`src/rtl/fp_arith_pkg.sv`:
```
`default_nettype none
// ============================================================================
// fp_arith_pkg : sizing helpers and parameter legality for the ripple adder
// Revision     : 1.0
// ============================================================================
package fp_arith_pkg;

  localparam int c_min_width  = 2;
  localparam int c_max_width  = 64;
  localparam int c_min_stages = 1;

  // Width of every chunk except the last one.
  function automatic int calc_cw(input int width, input int stages);
    if (stages < 1) return width;
    return (width + stages - 1) / stages;
  endfunction

  function automatic int calc_last_w(input int width, input int stages);
    return width - (stages - 1) * calc_cw(width, stages);
  endfunction

  function automatic bit params_legal(input int width, input int stages);
    return (width >= c_min_width) && (width <= c_max_width) &&
           (stages >= c_min_stages) && (stages <= width) &&
           (calc_last_w(width, stages) > 0);
  endfunction

endpackage
`default_nettype wire

```
`src/rtl/rca_addsub_pipe_chunk.sv`:
```
`default_nettype none
// ============================================================================
// rca_chunk : combinational W-bit ripple chain of full-adder cells
// Revision  : 1.0
// ============================================================================
module rca_chunk #(
  parameter int W = 8
) (
  input  logic [W-1:0] a,
  input  logic [W-1:0] b,
  input  logic         cin,
  output logic [W-1:0] sum,
  output logic         cout,
  output logic         msb_cin
);

  logic [W:0] w_c;

  assign w_c[0] = cin;

  for (genvar i = 0; i < W; i++) begin : g_fa
    assign sum[i]     = a[i] ^ b[i] ^ w_c[i];
    assign w_c[i + 1] = (a[i] & b[i]) | (w_c[i] & (a[i] ^ b[i]));
  end

  assign cout    = w_c[W];
  assign msb_cin = w_c[W - 1];

endmodule
`default_nettype wire

```
`src/rtl/rca_addsub_pipe.sv`:
```
`default_nettype none
// ============================================================================
// rca_addsub_pipe : pipelined ripple-carry add/sub with valid/ready handshake
// Revision        : 1.0
// ============================================================================
module rca_addsub_pipe
  import fp_arith_pkg::*;
#(
  parameter int WIDTH  = 25,
  parameter int STAGES = 3
) (
  input  logic             clk,
  input  logic             rst_n,
  input  logic             in_valid,
  output logic             in_ready,
  input  logic [WIDTH-1:0] in_a,
  input  logic [WIDTH-1:0] in_b,
  input  logic             in_cin,
  input  logic             in_sub,
  output logic             out_valid,
  input  logic             out_ready,
  output logic [WIDTH-1:0] out_sum,
  output logic             out_cout,
  output logic             out_ovf,
  output logic             out_zero
);

  localparam int c_cw     = calc_cw(WIDTH, STAGES);
  localparam int c_last_w = calc_last_w(WIDTH, STAGES);

  if (!params_legal(WIDTH, STAGES)) begin : g_param_check
    $fatal(1, "rca_addsub_pipe: illegal WIDTH/STAGES combination");
  end

  // Each stage carries the full operand/partial-sum words; the unused
  // chunks are trimmed away, leaving exactly the skew/de-skew registers.
  logic [WIDTH-1:0] r_a   [STAGES];
  logic [WIDTH-1:0] r_b   [STAGES];
  logic [WIDTH-1:0] r_s   [STAGES];
  logic             r_c   [STAGES];
  logic             r_m   [STAGES];
  logic             r_sub [STAGES];
  logic             r_v   [STAGES];
  logic             r_zero;
  logic             w_en;

  assign w_en     = ~r_v[STAGES-1] | out_ready;
  assign in_ready = w_en;

  for (genvar k = 0; k < STAGES; k++) begin : g_stage
    localparam int c_lo = k * c_cw;
    localparam int c_w  = (k == STAGES - 1) ? c_last_w : c_cw;

    logic [WIDTH-1:0] w_a;
    logic [WIDTH-1:0] w_b;
    logic [WIDTH-1:0] w_s;
    logic [WIDTH-1:0] w_s_next;
    logic [c_w-1:0]   w_chunk_sum;
    logic             w_cin;
    logic             w_sub;
    logic             w_v;
    logic             w_cout;
    logic             w_msbc;

    if (k == 0) begin : g_first
      // Subtraction is A + ~B + ~borrow.
      assign w_a   = in_a;
      assign w_b   = in_sub ? ~in_b : in_b;
      assign w_cin = in_sub ^ in_cin;
      assign w_s   = '0;
      assign w_sub = in_sub;
      assign w_v   = in_valid;
    end else begin : g_next
      assign w_a   = r_a[k-1];
      assign w_b   = r_b[k-1];
      assign w_cin = r_c[k-1];
      assign w_s   = r_s[k-1];
      assign w_sub = r_sub[k-1];
      assign w_v   = r_v[k-1];
    end

    rca_chunk #(
      .W(c_w)
    ) u_chunk (
      .a       (w_a[c_lo +: c_w]),
      .b       (w_b[c_lo +: c_w]),
      .cin     (w_cin),
      .sum     (w_chunk_sum),
      .cout    (w_cout),
      .msb_cin (w_msbc)
    );

    always_comb begin
      w_s_next                = w_s;
      w_s_next[c_lo +: c_w]   = w_chunk_sum;
    end

    always_ff @(posedge clk or negedge rst_n) begin
      if (!rst_n) begin
        r_v[k]   <= 1'b0;
        r_a[k]   <= '0;
        r_b[k]   <= '0;
        r_s[k]   <= '0;
        r_c[k]   <= 1'b0;
        r_m[k]   <= 1'b0;
        r_sub[k] <= 1'b0;
      end else if (w_en) begin
        r_v[k]   <= w_v;
        r_a[k]   <= w_a;
        r_b[k]   <= w_b;
        r_s[k]   <= w_s_next;
        r_c[k]   <= w_cout;
        r_m[k]   <= w_msbc;
        r_sub[k] <= w_sub;
      end
    end

    if (k == STAGES - 1) begin : g_last
      always_ff @(posedge clk or negedge rst_n) begin
        if (!rst_n) begin
          r_zero <= 1'b0;
        end else if (w_en) begin
          r_zero <= ~|w_s_next;
        end
      end
    end
  end

  assign out_valid = r_v[STAGES-1];
  assign out_sum   = r_s[STAGES-1];
  // Raw carry is inverted into a borrow for subtraction.
  assign out_cout  = r_sub[STAGES-1] ^ r_c[STAGES-1];
  assign out_ovf   = r_m[STAGES-1] ^ r_c[STAGES-1];
  assign out_zero  = r_zero;

endmodule
`default_nettype wire

```
`config.mk`:
```
export PLATFORM = asap7
export DESIGN_NAME = rca_addsub_pipe
export DESIGN_NICKNAME = d
export VERILOG_FILES = /design/src/rtl/fp_arith_pkg.sv /design/src/rtl/rca_addsub_pipe_chunk.sv /design/src/rtl/rca_addsub_pipe.sv
export SDC_FILE = /design/constraint.sdc
export NUM_CORES = 1
export LEC_CHECK = 0
export BUFFER_PORTS_ARGS = -buffer_cell BUFx4_ASAP7_75t_R
export CAP_MARGIN = 20
export CORE_MARGIN = 1.2
export CORE_UTILIZATION = 58
export CORNER = BC
export DETAILED_ROUTE_END_ITERATION = 7
export HOLD_SLACK_MARGIN = 5.0
export PLACE_DENSITY = 0.93
export SLEW_MARGIN = 20
export SYNTH_ARGS = -nofsm -noshare
export SYNTH_HDL_FRONTEND = slang
export SYNTH_HIERARCHICAL = 1
export SYNTH_MINIMUM_KEEP_SIZE = 0
export SYNTH_SLANG_ARGS = --single-unit
```
`constraint.sdc`:
```
# times in ps, capacitances in fF
create_clock -name clk -period 690 [get_ports clk]
set_input_delay 138 -clock clk [delete_from_list [all_inputs] [get_ports clk]]
set_output_delay 138 -clock clk [all_outputs]
set_load 2 [all_outputs]
```
==> reports/metrics.cfg, run 1 <==
[clock_network]
clk_sinks = 109
cts_tree = done
hold_fix_buffers_cts = 0
cts_max_level = 3
cts_setup_buffers = 0
worst_skew_pair.late_latency_ps = 52
tritoncts.num_buffers = 9
root_buffer = BUFx4_ASAP7_75t_R
clkTransAtPathRegs_ps = 24
clk_path_buf_depth = 2
post_cts_resized = 0

[setup_path]
cp.required_ps = 728
r2r_cells = 20
arrival_time_of_the_worst_setup_path_ps = 521
critPathMaxFanout = 27
kind_of_start_point_of_the_critical_path = input port
timing_worst_setup_path_type = in -> reg
crit_path_end_kind = flip-flop

[final_layout]
multi_input_comb_area_um2 = 30.25
final_util_pct = 72.46
final_layout_size_suffix_gt1_share_pct = 35.62
most_frequent_cells_in_the_layout = DFFASRHQNx1_ASAP7_75t_R, TIEHIx1_ASAP7_75t_R, BUFx4_ASAP7_75t_R
final.fill_count = 628
ff_latch_area_um2 = 41.32
insertedDiodeCount = 0
areaGrowthSynthToFinish_pct = 19.68
final_nets = 789

[power]
internal-power_mw = 0.6424
cellLeakagePower_nw = 46.07
total_switching_power_mw = 0.3738
cellPowerDensity_mw_per_mm2 = 10600
share_clk_of_total_power_pct = 12.8
sequentialPowerShare_pct = 39.5
power.share.combinational_pct = 47.7
report.power.total_mw = 1.016
power_switching_share_pct = 36.79
vdd_ir_drop_max_v = 0.003469

[logic_synthesis]
yosysTopAreaCell = DFFASRHQNx1_ASAP7_75t_R
synth-seq-cells = 109
fraction_of_the_yosys_area_taken_by_sequential_cells_pct = 51.59
syn-instance-count = 528
yosys_warnings = 35
synth.avg_cell_area_um2 = 0.1517
post_synth_num_cell_types = 20
synth_largest_type_area_fraction_pct = 51.59
synthesis.area_um2 = 80.09
biggest_area_contributors_in_the_synthesized_netlist = DFFASRHQNx1_ASAP7_75t_R, AO21x1_ASAP7_75t_R, FAx1_ASAP7_75t_R, XOR2x2_ASAP7_75t_R, INVx3_ASAP7_75t_R

[route]
detailroute.via_count = 4736
drc = 0
avg_wl_per_cell_um = 1.609
drt_iter0_drc = 142
routed_wirelength_mm = 1.282
route.antenna.remaining_nets = 0
drt_pre_antenna_iters = 3
vias_per_cell = 5.942

[floorplanning]
io-pin-count = 86
row_count = 42
die_h_um = 14.15
initial_core_util_pct = 60.55
floorplan.core_area_um2 = 132.3
dieArea_um2 = 200.2
width_of_the_die_um = 14.15

[place]
place_congestion = 0.5554
io_buffers = 85
detailedPlacementHpwl_um = 948.9
post-place-ws_ps = 150.8

[timing]
final.setup_skew_ps = 5.239
report.final.hold_viol_count = 0
setup-tns-final_ps = 0
slew_violations = 0
final_setup_violations = 0
tightestPinTransition_ps = 249.2
maxClockFrequency_mhz = 2070
final_worst_setup_slack_ps = 206.9
timing.final.crit_share_pct = 70.01
unrepaired_setup_endpoints_after_global_routing = no
maxSlewHeadroom_pct = 22.13
final_period_minus_worst_setup_slack_ps = 483.1

[status]
outcome = finished clean

[grt]
number_of_global_route_vias_before_repair = 4567
global_route_wire_length_before_repair_mm = 2.145
track_usage_pct = 8.371
grt_remaining_overflow = 0
grt_max_degree = 117

[hold_path]
holdPathStages = 1
worst_hold_path_type = reg -> reg

[flow_run]
cap_viol_max_count = 0

cell usage after synthesis:
cell type                count
DFFASRHQNx1_ASAP7_75t_R    109
AO21x1_ASAP7_75t_R          63
INVx1_ASAP7_75t_R           63
INVx3_ASAP7_75t_R           50
AND2x2_ASAP7_75t_R          39
NOR2x1_ASAP7_75t_R          38
NAND2x1_ASAP7_75t_R         33
OA21x2_ASAP7_75t_R          32
XOR2x2_ASAP7_75t_R          28
FAx1_ASAP7_75t_R            25
BUFx2_ASAP7_75t_R           18
AOI21x1_ASAP7_75t_R         12
BUFx3_ASAP7_75t_R            8
AND4x1_ASAP7_75t_R           3
AND5x1_ASAP7_75t_R           2
AND3x1_ASAP7_75t_R           1
AO32x2_ASAP7_75t_R           1
INVx2_ASAP7_75t_R            1
OR4x1_ASAP7_75t_R            1
TIEHIx1_ASAP7_75t_R          1
routing by layer:
layer	wire length [um]	global-route usage [%]
M2	436	18.79
M3	655	16.88
M4	137	2.427
M5	53	3.185
M6	0	0
M7	0	0
critical path, cell delays in order:
cell	delay [ps]
BUFx4_ASAP7_75t_R	33
XOR2x2_ASAP7_75t_R	33
FAx1_ASAP7_75t_R	24
INVx3_ASAP7_75t_R	8
FAx1_ASAP7_75t_R	22
INVx3_ASAP7_75t_R	8
FAx1_ASAP7_75t_R	22
INVx3_ASAP7_75t_R	8
FAx1_ASAP7_75t_R	23
INVx3_ASAP7_75t_R	8
FAx1_ASAP7_75t_R	22
INVx3_ASAP7_75t_R	8
FAx1_ASAP7_75t_R	22
INVx3_ASAP7_75t_R	8
FAx1_ASAP7_75t_R	23
INVx3_ASAP7_75t_R	8
FAx1_ASAP7_75t_R	22
INVx3_ASAP7_75t_R	8
FAx1_ASAP7_75t_R	46
INVx3_ASAP7_75t_R	9
AO21x1_ASAP7_75t_R	13
layout make-up:
type	instances	share of cell area [%]
Inverter	114	6.769
Timing Repair Buffer	87	9.233
Multi-Input combinational cell	278	31.56
Clock inverter	5	0.4107
Clock buffer	11	1.384
Tap cell	84	2.556
Sequential cell	109	43.11
Tie cell	109	4.974
power by group through the flow:
| stage | registers (mW) | clock network (mW) | logic [mW] |
|---|---|---|---|
| finish | 0.402 | 0.130 | 0.485 |
| global route | 0.407 | 0.139 | 0.508 |
| CTS | 0.402 | 0.132 | 0.486 |
| detailed placement | 0.409 | 0 | 0.485 |
| global placement | 0.407 | 0 | 0.477 |
| floorplan | 0.402 | 0 | 0.385 |
path summary, 6_finish.rpt:
path | start | end | slack [ps]
max | in_sub | g_stage[1].w_s[8] | 207
min | g_stage[2].w_v | out_valid | 39
max reg2reg | g_stage[1].w_b[9] | g_stage[2].w_s[17] | 305
min reg2reg | g_stage[2].w_v | out_valid | 39
max in group asynchronous | rst_n | g_stage[1].w_s[3] | 512
min in group asynchronous | rst_n | g_stage[1].w_a[21] | 108
registers in the layout, indices dropped and copies added (netlist names):
register,flops
g_stage.w_s,27
g_stage.w_a,23
r_m,1
out_valid,1
out_zero,1
g_stage.w_v,2
g_stage.w_cin,2
r_c,1
r_sub,1
g_stage.w_sub,2
g_stage.w_b,23
out_sum,25
through the flow:
| step | hold slack [ps] | instance area [um^2] | std cells |
|---|---|---|---|
| after floorplan | 35.57 | 84.81 | 636 |
| after global placement | 36.91 | 94.13 | 781 |
| after detailed placement | 38.87 | 94.13 | 781 |
| after CTS | 38.89 | 95.85 | 797 |
| after global routing | 39.47 | 95.85 | 797 |
| final | 38.68 | 95.85 | 797 |
kinds of logic (layout without fill, tap and decap cells):
family	count (synthesis)	in the layout	share of synthesized area, %
other	1	109	0.05461
AND/OR/NAND/NOR	117	117	12.93
flip-flops	109	109	51.59
XOR/XNOR	28	28	5.607
adder cells (fa/ha/maj)	25	25	6.372
buffers and inverters	140	217	10.58
AO/OA/AOI/OAI	108	108	12.87
Note: power is estimated with default switching activity, not from simulation.
==> run 2: changes to the inputs <==
--- a/config.mk
+++ b/config.mk
@@ -8,11 +8,11 @@
 export BUFFER_PORTS_ARGS = -buffer_cell BUFx4_ASAP7_75t_R
 export CAP_MARGIN = 20
 export CORE_MARGIN = 1.2
-export CORE_UTILIZATION = 58
+export CORE_UTILIZATION = 53
 export CORNER = BC
 export DETAILED_ROUTE_END_ITERATION = 7
 export HOLD_SLACK_MARGIN = 5.0
-export PLACE_DENSITY = 0.93
+export PLACE_DENSITY = 0.9
 export SLEW_MARGIN = 20
 export SYNTH_ARGS = -nofsm -noshare
 export SYNTH_HDL_FRONTEND = slang
==> constraint.sdc (replaced) <==
# times in ps, capacitances in fF
create_clock -name clk -period 440 [get_ports clk]
set_input_delay 88 -clock clk [delete_from_list [all_inputs] [get_ports clk]]
set_output_delay 88 -clock clk [all_outputs]
set_load 2 [all_outputs]
==> reports/metrics.cfg, run 2 (synthesis results as in run 1) <==
[clock_network]
hold_fix_buffers_cts = 0  ; unchanged
tritoncts.num_buffers = 9  ; unchanged
post_cts_resized = 0  ; unchanged
worst_skew_pair.late_latency_ps = 50  ; was 52 ps
cts_setup_buffers = 0  ; unchanged
clk_path_buf_depth = 2  ; unchanged
clk_sinks = 109  ; unchanged
cts_max_level = 3  ; unchanged
clkTransAtPathRegs_ps = 22  ; was 24 ps
root_buffer = BUFx4_ASAP7_75t_R  ; unchanged
cts_tree = done  ; unchanged

[route]
vias_per_cell = 5.944  ; was 5.942
m4_wirelength_um = 124  ; was 137 um
detailroute.via_count = 4779  ; was 4736
routed_wirelength_mm = 1.305  ; was 1.282 mm
route.layer.m2.wl_um = 466  ; was 436 um
drc = 0  ; unchanged
drt_pre_antenna_iters = 4  ; was 3
routed-wl-m3_um = 663  ; was 655 um
drt_iter0_drc = 172  ; was 142
avg_wl_per_cell_um = 1.623  ; was 1.609 um
route.antenna.remaining_nets = 0  ; unchanged

[final_layout]
largest_register_ff_count = 27  ; unchanged
final_cell_count_no_fill = 804  ; was 797
areaGrowthSynthToFinish_pct = 20.41  ; was 19.68%
most_frequent_cells_in_the_layout = DFFASRHQNx1_ASAP7_75t_R, TIEHIx1_ASAP7_75t_R, BUFx4_ASAP7_75t_R  ; unchanged
final.fill_count = 715  ; was 628
insertedDiodeCount = 0  ; unchanged
multi_input_comb_area_um2 = 30.25  ; unchanged
ff_latch_area_um2 = 41.32  ; unchanged
final_layout_size_suffix_gt1_share_pct = 35.89  ; was 35.62%
final_nets = 793  ; was 789

[setup_path]
r2r_cells = 19  ; was 20
critical_path.endpoint = g_stage[1].w_s[8]  ; unchanged
arrival_time_of_the_worst_setup_path_ps = 452  ; was 521 ps
cp.required_ps = 476  ; was 728 ps
setup.reg_to_reg.worst_slack_ps = 52  ; was 305 ps
r2r_start = g_stage[2].w_b[18]  ; was g_stage[1].w_b[9]
critPathMaxFanout = 4  ; was 27
reg2reg_to = out_zero  ; was g_stage[2].w_s[17]
critPathLaunch = in_sub  ; unchanged
crit_path_end_kind = flip-flop  ; unchanged
kind_of_start_point_of_the_critical_path = input port  ; unchanged
timing_worst_setup_path_type = in -> reg  ; unchanged

[timing]
maxClockFrequency_mhz = 2400
unrepaired_setup_endpoints_after_global_routing = no  ; unchanged
report.final.hold_viol_count = 0  ; unchanged
maxSlewHeadroom_pct = 26.19  ; was 22.13%
final.setup_skew_ps = 4.379  ; was 5.239 ps
final_setup_violations = 0  ; unchanged
timing.final.crit_share_pct = 94.68
final_worst_setup_slack_ps = 23.40  ; was 206.9 ps
setup-tns-final_ps = 0  ; unchanged
final_period_minus_worst_setup_slack_ps = 416.6
slew_violations = 0  ; unchanged
tightestPinTransition_ps = 236.2  ; was 249.2 ps

[floorplanning]
floorplan.core_area_um2 = 145.0  ; was 132.3 um^2
dieArea_um2 = 215.9  ; was 200.2 um^2
width_of_the_die_um = 14.69  ; was 14.15 um
io-pin-count = 86  ; unchanged
initial_core_util_pct = 55.24  ; was 60.55%
die_h_um = 14.69  ; was 14.15 um
row_count = 44  ; was 42

[power]
share_clk_of_total_power_pct = 13.2  ; was 12.8%
sequentialPowerShare_pct = 39.5  ; about the same
internal-power_mw = 1.020  ; was 0.6424 mW
power_switching_share_pct = 36.14  ; was 36.79%
power.share.combinational_pct = 47.3  ; was 47.7%
cellLeakagePower_nw = 46.52  ; was 46.07 nW
vdd_ir_drop_max_v = 0.003848  ; was 0.003469 V
total_switching_power_mw = 0.5772  ; was 0.3738 mW
cellPowerDensity_mw_per_mm2 = 16560  ; was 10600 mW/mm^2

[place]
detailedPlacementHpwl_um = 976.7  ; was 948.9 um
placed_cells = 789  ; was 781
place_congestion = 0.5381  ; was 0.5554
post-place-ws_ps = -29.04  ; was 150.8 ps
io_buffers = 85  ; unchanged

[grt]
grt_remaining_overflow = 0  ; unchanged
number_of_global_route_vias_before_repair = 4676  ; was 4567
grt_max_degree = 110  ; was 117
global_route_wire_length_before_repair_mm = 2.187  ; was 2.145 mm
track_usage_pct = 7.815  ; was 8.371%

[hold_path]
worst_hold_path_type = reg -> reg  ; unchanged

[status]
outcome = finished clean  ; unchanged

[flow_run]
cap_viol_max_count = 0  ; unchanged

-- run 2: changes by cell type in the layout (fill, tap and decap cells not counted), sizes merged --
cell	delta
INV	-5
BUF	+8
-- run 2: worst min path at each step --
stage / startpoint / end / slack, ps / cells past startpoint
after floorplan: g_stage[2].w_v / out_valid / 36 / 1
after global placement: g_stage[2].w_v / out_valid / 36 / 1
after detailed placement: g_stage[2].w_v / out_valid / 37 / 1
after CTS: g_stage[2].w_v / out_valid / 37 / 1
after global routing: g_stage[2].w_v / out_valid / 38 / 1
final: g_stage[2].w_v / out_valid / 37 / 1
-- run 2: final cells by class --
class                           count  share of cell area [%]
Multi-Input combinational cell    278                   31.37
Inverter                          114                   6.728
Tie cell                          109                   4.944
Tap cell                           88                   2.661
Sequential cell                   109                   42.85
Timing Repair Buffer               91                   9.601
Clock buffer                       15                   1.845
-- run 2: layer usage --
layer,vias to the layer above,track usage [%],part of all wire [%]
M7,-,0,0
M6,0,0,0
M5,0,2.631,3.9
M4,58,2.484,9.5
M3,266,16.05,51
M2,2676,17.16,36
M1,1779,-,-
-- run 2: critical path, cell delays in order --
cell and delay (ps):
BUFx4_ASAP7_75t_R 18, XOR2x2_ASAP7_75t_R 22, FAx1_ASAP7_75t_R 23, INVx3_ASAP7_75t_R 9, FAx1_ASAP7_75t_R 23, INVx3_ASAP7_75t_R 9
FAx1_ASAP7_75t_R 23, INVx3_ASAP7_75t_R 9, FAx1_ASAP7_75t_R 23, INVx3_ASAP7_75t_R 9, FAx1_ASAP7_75t_R 23, INVx3_ASAP7_75t_R 9
FAx1_ASAP7_75t_R 22, INVx3_ASAP7_75t_R 9, FAx1_ASAP7_75t_R 24, INVx3_ASAP7_75t_R 9, FAx1_ASAP7_75t_R 23, INVx3_ASAP7_75t_R 9
FAx1_ASAP7_75t_R 45, INVx3_ASAP7_75t_R 8, AO21x1_ASAP7_75t_R 13
-- run 2: power groups by stage --
stage | Clock (mW) | Combinational [mW] | Sequential, mW
global route | 0.224 | 0.794 | 0.638
floorplan | 0 | 0.606 | 0.630
CTS | 0.213 | 0.761 | 0.631
detailed placement | 0 | 0.759 | 0.642
global placement | 0 | 0.747 | 0.640
finish | 0.211 | 0.756 | 0.630
-- run 2: through the flow --
stage | hold slack (ps) | instance area [um^2] | power [mW] | util (%)
3_3_place_gp | 36.24 | 94.65 | 1.387 | 65.29
2_1_floorplan | 35.57 | 85.35 | 1.237 | -
3_5_place_dp | 36.53 | 94.65 | 1.401 | 65.29
5_1_grt | 38.08 | 96.43 | 1.656 | 66.51
6_report | 36.81 | 96.43 | 1.597 | 66.51
4_1_cts | 36.69 | 96.43 | 1.606 | 66.51
==> run 3: changes to the inputs <==
--- a/config.mk
+++ b/config.mk
@@ -10,9 +10,11 @@
 export CORE_MARGIN = 1.2
 export CORE_UTILIZATION = 53
 export CORNER = BC
+export CTS_CLUSTER_SIZE = 28
 export DETAILED_ROUTE_END_ITERATION = 7
 export HOLD_SLACK_MARGIN = 5.0
 export PLACE_DENSITY = 0.9
+export RECOVER_POWER = 50
 export SLEW_MARGIN = 20
 export SYNTH_ARGS = -nofsm -noshare
 export SYNTH_HDL_FRONTEND = slang
==> reports/metrics.cfg, run 3 (synthesis results as in run 1) <==
[setup_path]
critPathMaxFanout = 4  ; unchanged
critical-path-top-delay-family = adder cells  ; unchanged
arrival_time_of_the_worst_setup_path_ps = 452  ; about the same
cp.required_ps = 476  ; about the same
timing.critical_path.slowest_stage_cell = FAx1_ASAP7_75t_R  ; unchanged
crit_path_end_kind = flip-flop  ; unchanged
kind_of_start_point_of_the_critical_path = input port  ; unchanged
timing_worst_setup_path_type = in -> reg  ; unchanged
critical_path.max_stage_delay_ps = 45  ; about the same
critical_path.cell_chain = BUFx4 -> XOR2x2 -> FAx1 -> INVx3 -> FAx1 -> INVx3 -> FAx1 -> INVx3 -> FAx1 -> INVx3 -> FAx1 -> INVx3 -> FAx1 -> INVx3 -> FAx1 -> INVx3 -> FAx1 -> INVx3 -> FAx1 -> INVx3 -> AO21x1  ; unchanged
timing.critical_path.buf_inv = 10  ; unchanged

[final_layout]
most_frequent_cells_in_the_layout = DFFASRHQNx1_ASAP7_75t_R, TIEHIx1_ASAP7_75t_R, BUFx4_ASAP7_75t_R  ; unchanged
final.fill_count = 717  ; was 715
largest_register_ff_count = 27  ; unchanged
areaGrowthSynthToFinish_pct = 20.35  ; was 20.41%
insertedDiodeCount = 0  ; unchanged
multi_input_comb_area_um2 = 30.25  ; unchanged
layout.cell_area.non_filler_um2 = 96.39  ; was 96.43 um^2
final_nets = 793  ; unchanged
ff_latch_area_um2 = 41.32  ; unchanged
final_layout_size_suffix_gt1_share_pct = 35.89  ; unchanged

[clock_network]
clk_sinks = 109  ; unchanged
post_cts_resized = 0  ; unchanged
clk_path_buf_depth = 2  ; unchanged
worst_skew_pair.late_latency_ps = 50  ; about the same
tritoncts.num_buffers = 9  ; unchanged
cts_max_level = 3  ; unchanged
root_buffer = BUFx4_ASAP7_75t_R  ; unchanged
clkTransAtPathRegs_ps = 22  ; about the same
hold_fix_buffers_cts = 0  ; unchanged
cts_tree = done  ; unchanged
cts_setup_buffers = 0  ; unchanged

[route]
vias_per_cell = 5.944  ; unchanged
drc = 0  ; unchanged
routed_wirelength_mm = 1.305  ; unchanged
drt_pre_antenna_iters = 4  ; unchanged
route.antenna.remaining_nets = 0  ; unchanged
avg_wl_per_cell_um = 1.623  ; unchanged
drt_iter0_drc = 172  ; unchanged
detailroute.via_count = 4779  ; unchanged

[place]
place_congestion = 0.5381  ; unchanged
detailedPlacementHpwl_um = 976.7  ; unchanged
io_buffers = 85  ; unchanged
dpl_cell_area_um2 = 94.65  ; unchanged

[status]
violations = max-capacitance violations, max-slew violations
outcome = finished, violations left  ; was finished clean

[timing]
final_period_minus_worst_setup_slack_ps = 416.6  ; about the same
maxSlewHeadroom_pct = -18.99  ; was 26.19%
timing.final.crit_share_pct = 94.68  ; about the same
unrepaired_setup_endpoints_after_global_routing = no  ; unchanged
finalHoldWorstSlack_ps = 36.81  ; about the same
report.final.hold_viol_count = 0  ; unchanged
final_setup_violations = 0  ; unchanged
final.setup_skew_ps = 4.375  ; was 4.379 ps
slew_violations = 110  ; was 0
tightestPinTransition_ps = 380.8  ; was 236.2 ps
maxClockFrequency_mhz = 2400  ; unchanged

[floorplanning]
floorplan.core_area_um2 = 145.0  ; unchanged
row_count = 44  ; unchanged
die_h_um = 14.69  ; unchanged
width_of_the_die_um = 14.69  ; unchanged
io-pin-count = 86  ; unchanged
initial_core_util_pct = 55.24  ; unchanged
dieArea_um2 = 215.9  ; unchanged

[power]
cellLeakagePower_nw = 46.47  ; was 46.52 nW
cellPowerDensity_mw_per_mm2 = 16580  ; was 16560 mW/mm^2
vdd_ir_drop_max_v = 0.003850  ; was 0.003848 V

[hold_path]
worst_hold_path_type = reg -> reg  ; unchanged

[grt]
number_of_global_route_vias_before_repair = 4676  ; unchanged
global_route_wire_length_before_repair_mm = 2.187  ; unchanged
grt_max_degree = 110  ; unchanged
track_usage_pct = 7.815  ; unchanged
grt_remaining_overflow = 0  ; unchanged

[flow_run]
cap_viol_max_count = 1  ; was 0

[run 3: area by class of cell]
type | count | share of cell area (%)
clock buffers | 15 | 1.845
inverters | 114 | 6.731
multi-input cells | 278 | 31.39
flip-flops and latches | 109 | 42.87
well taps | 88 | 2.662
tie cells | 109 | 4.946
repair buffers | 91 | 9.560
[run 3: final timing paths]
kind | cells past startpoint | slack [ps] | from | end
setup / recovery | 21 | 23 | in_sub | g_stage[1].w_s[8]
max in group asynchronous | 1 | 248 | rst_n | g_stage[2].w_s[7]
hold reg to reg | 1 | 37 | g_stage[2].w_v | out_valid
hold / removal | 1 | 37 | g_stage[2].w_v | out_valid
setup reg to reg | 19 | 52 | g_stage[2].w_b[18] | out_zero
min in group asynchronous | 1 | 112 | rst_n | out_sum[20]
[run 3: metrics by stage]
stage | std cells | power [mW] | utilization (%) | worst slack [ps] | setup TNS (ps)
6_report | 804 | 1.598 | 66.48 | 23.40 | 0
5_1_grt | 804 | 1.658 | 66.48 | 11.28 | 0
4_1_cts | 804 | 1.606 | 66.51 | 22.18 | 0
3_5_place_dp | 789 | 1.401 | 65.29 | -29.04 | -29.04
3_3_place_gp | 789 | 1.387 | 65.29 | -18.32 | -18.32
2_1_floorplan | 636 | 1.237 | - | -34.40 | -41.88
[run 3: power by group]
group | switching [mW] | internal [mW]
registers | 0.0841 | 0.547
logic | 0.381 | 0.375
clock network | 0.112 | 0.0985
total | 0.577 | 1.02
[run 3: per-layer routing]
metal  share of wire [%]  vias to the layer above  wire length (um)  track usage, %
M1                     -                     1779                 -               -
M2                    36                     2676               466           17.16
M3                    51                      266               663           16.05
M4                   9.5                       58               124           2.484
M5                   3.9                        0                51           2.631
M6                     0                        0                 0               0
M7                     0                        -                 0               0
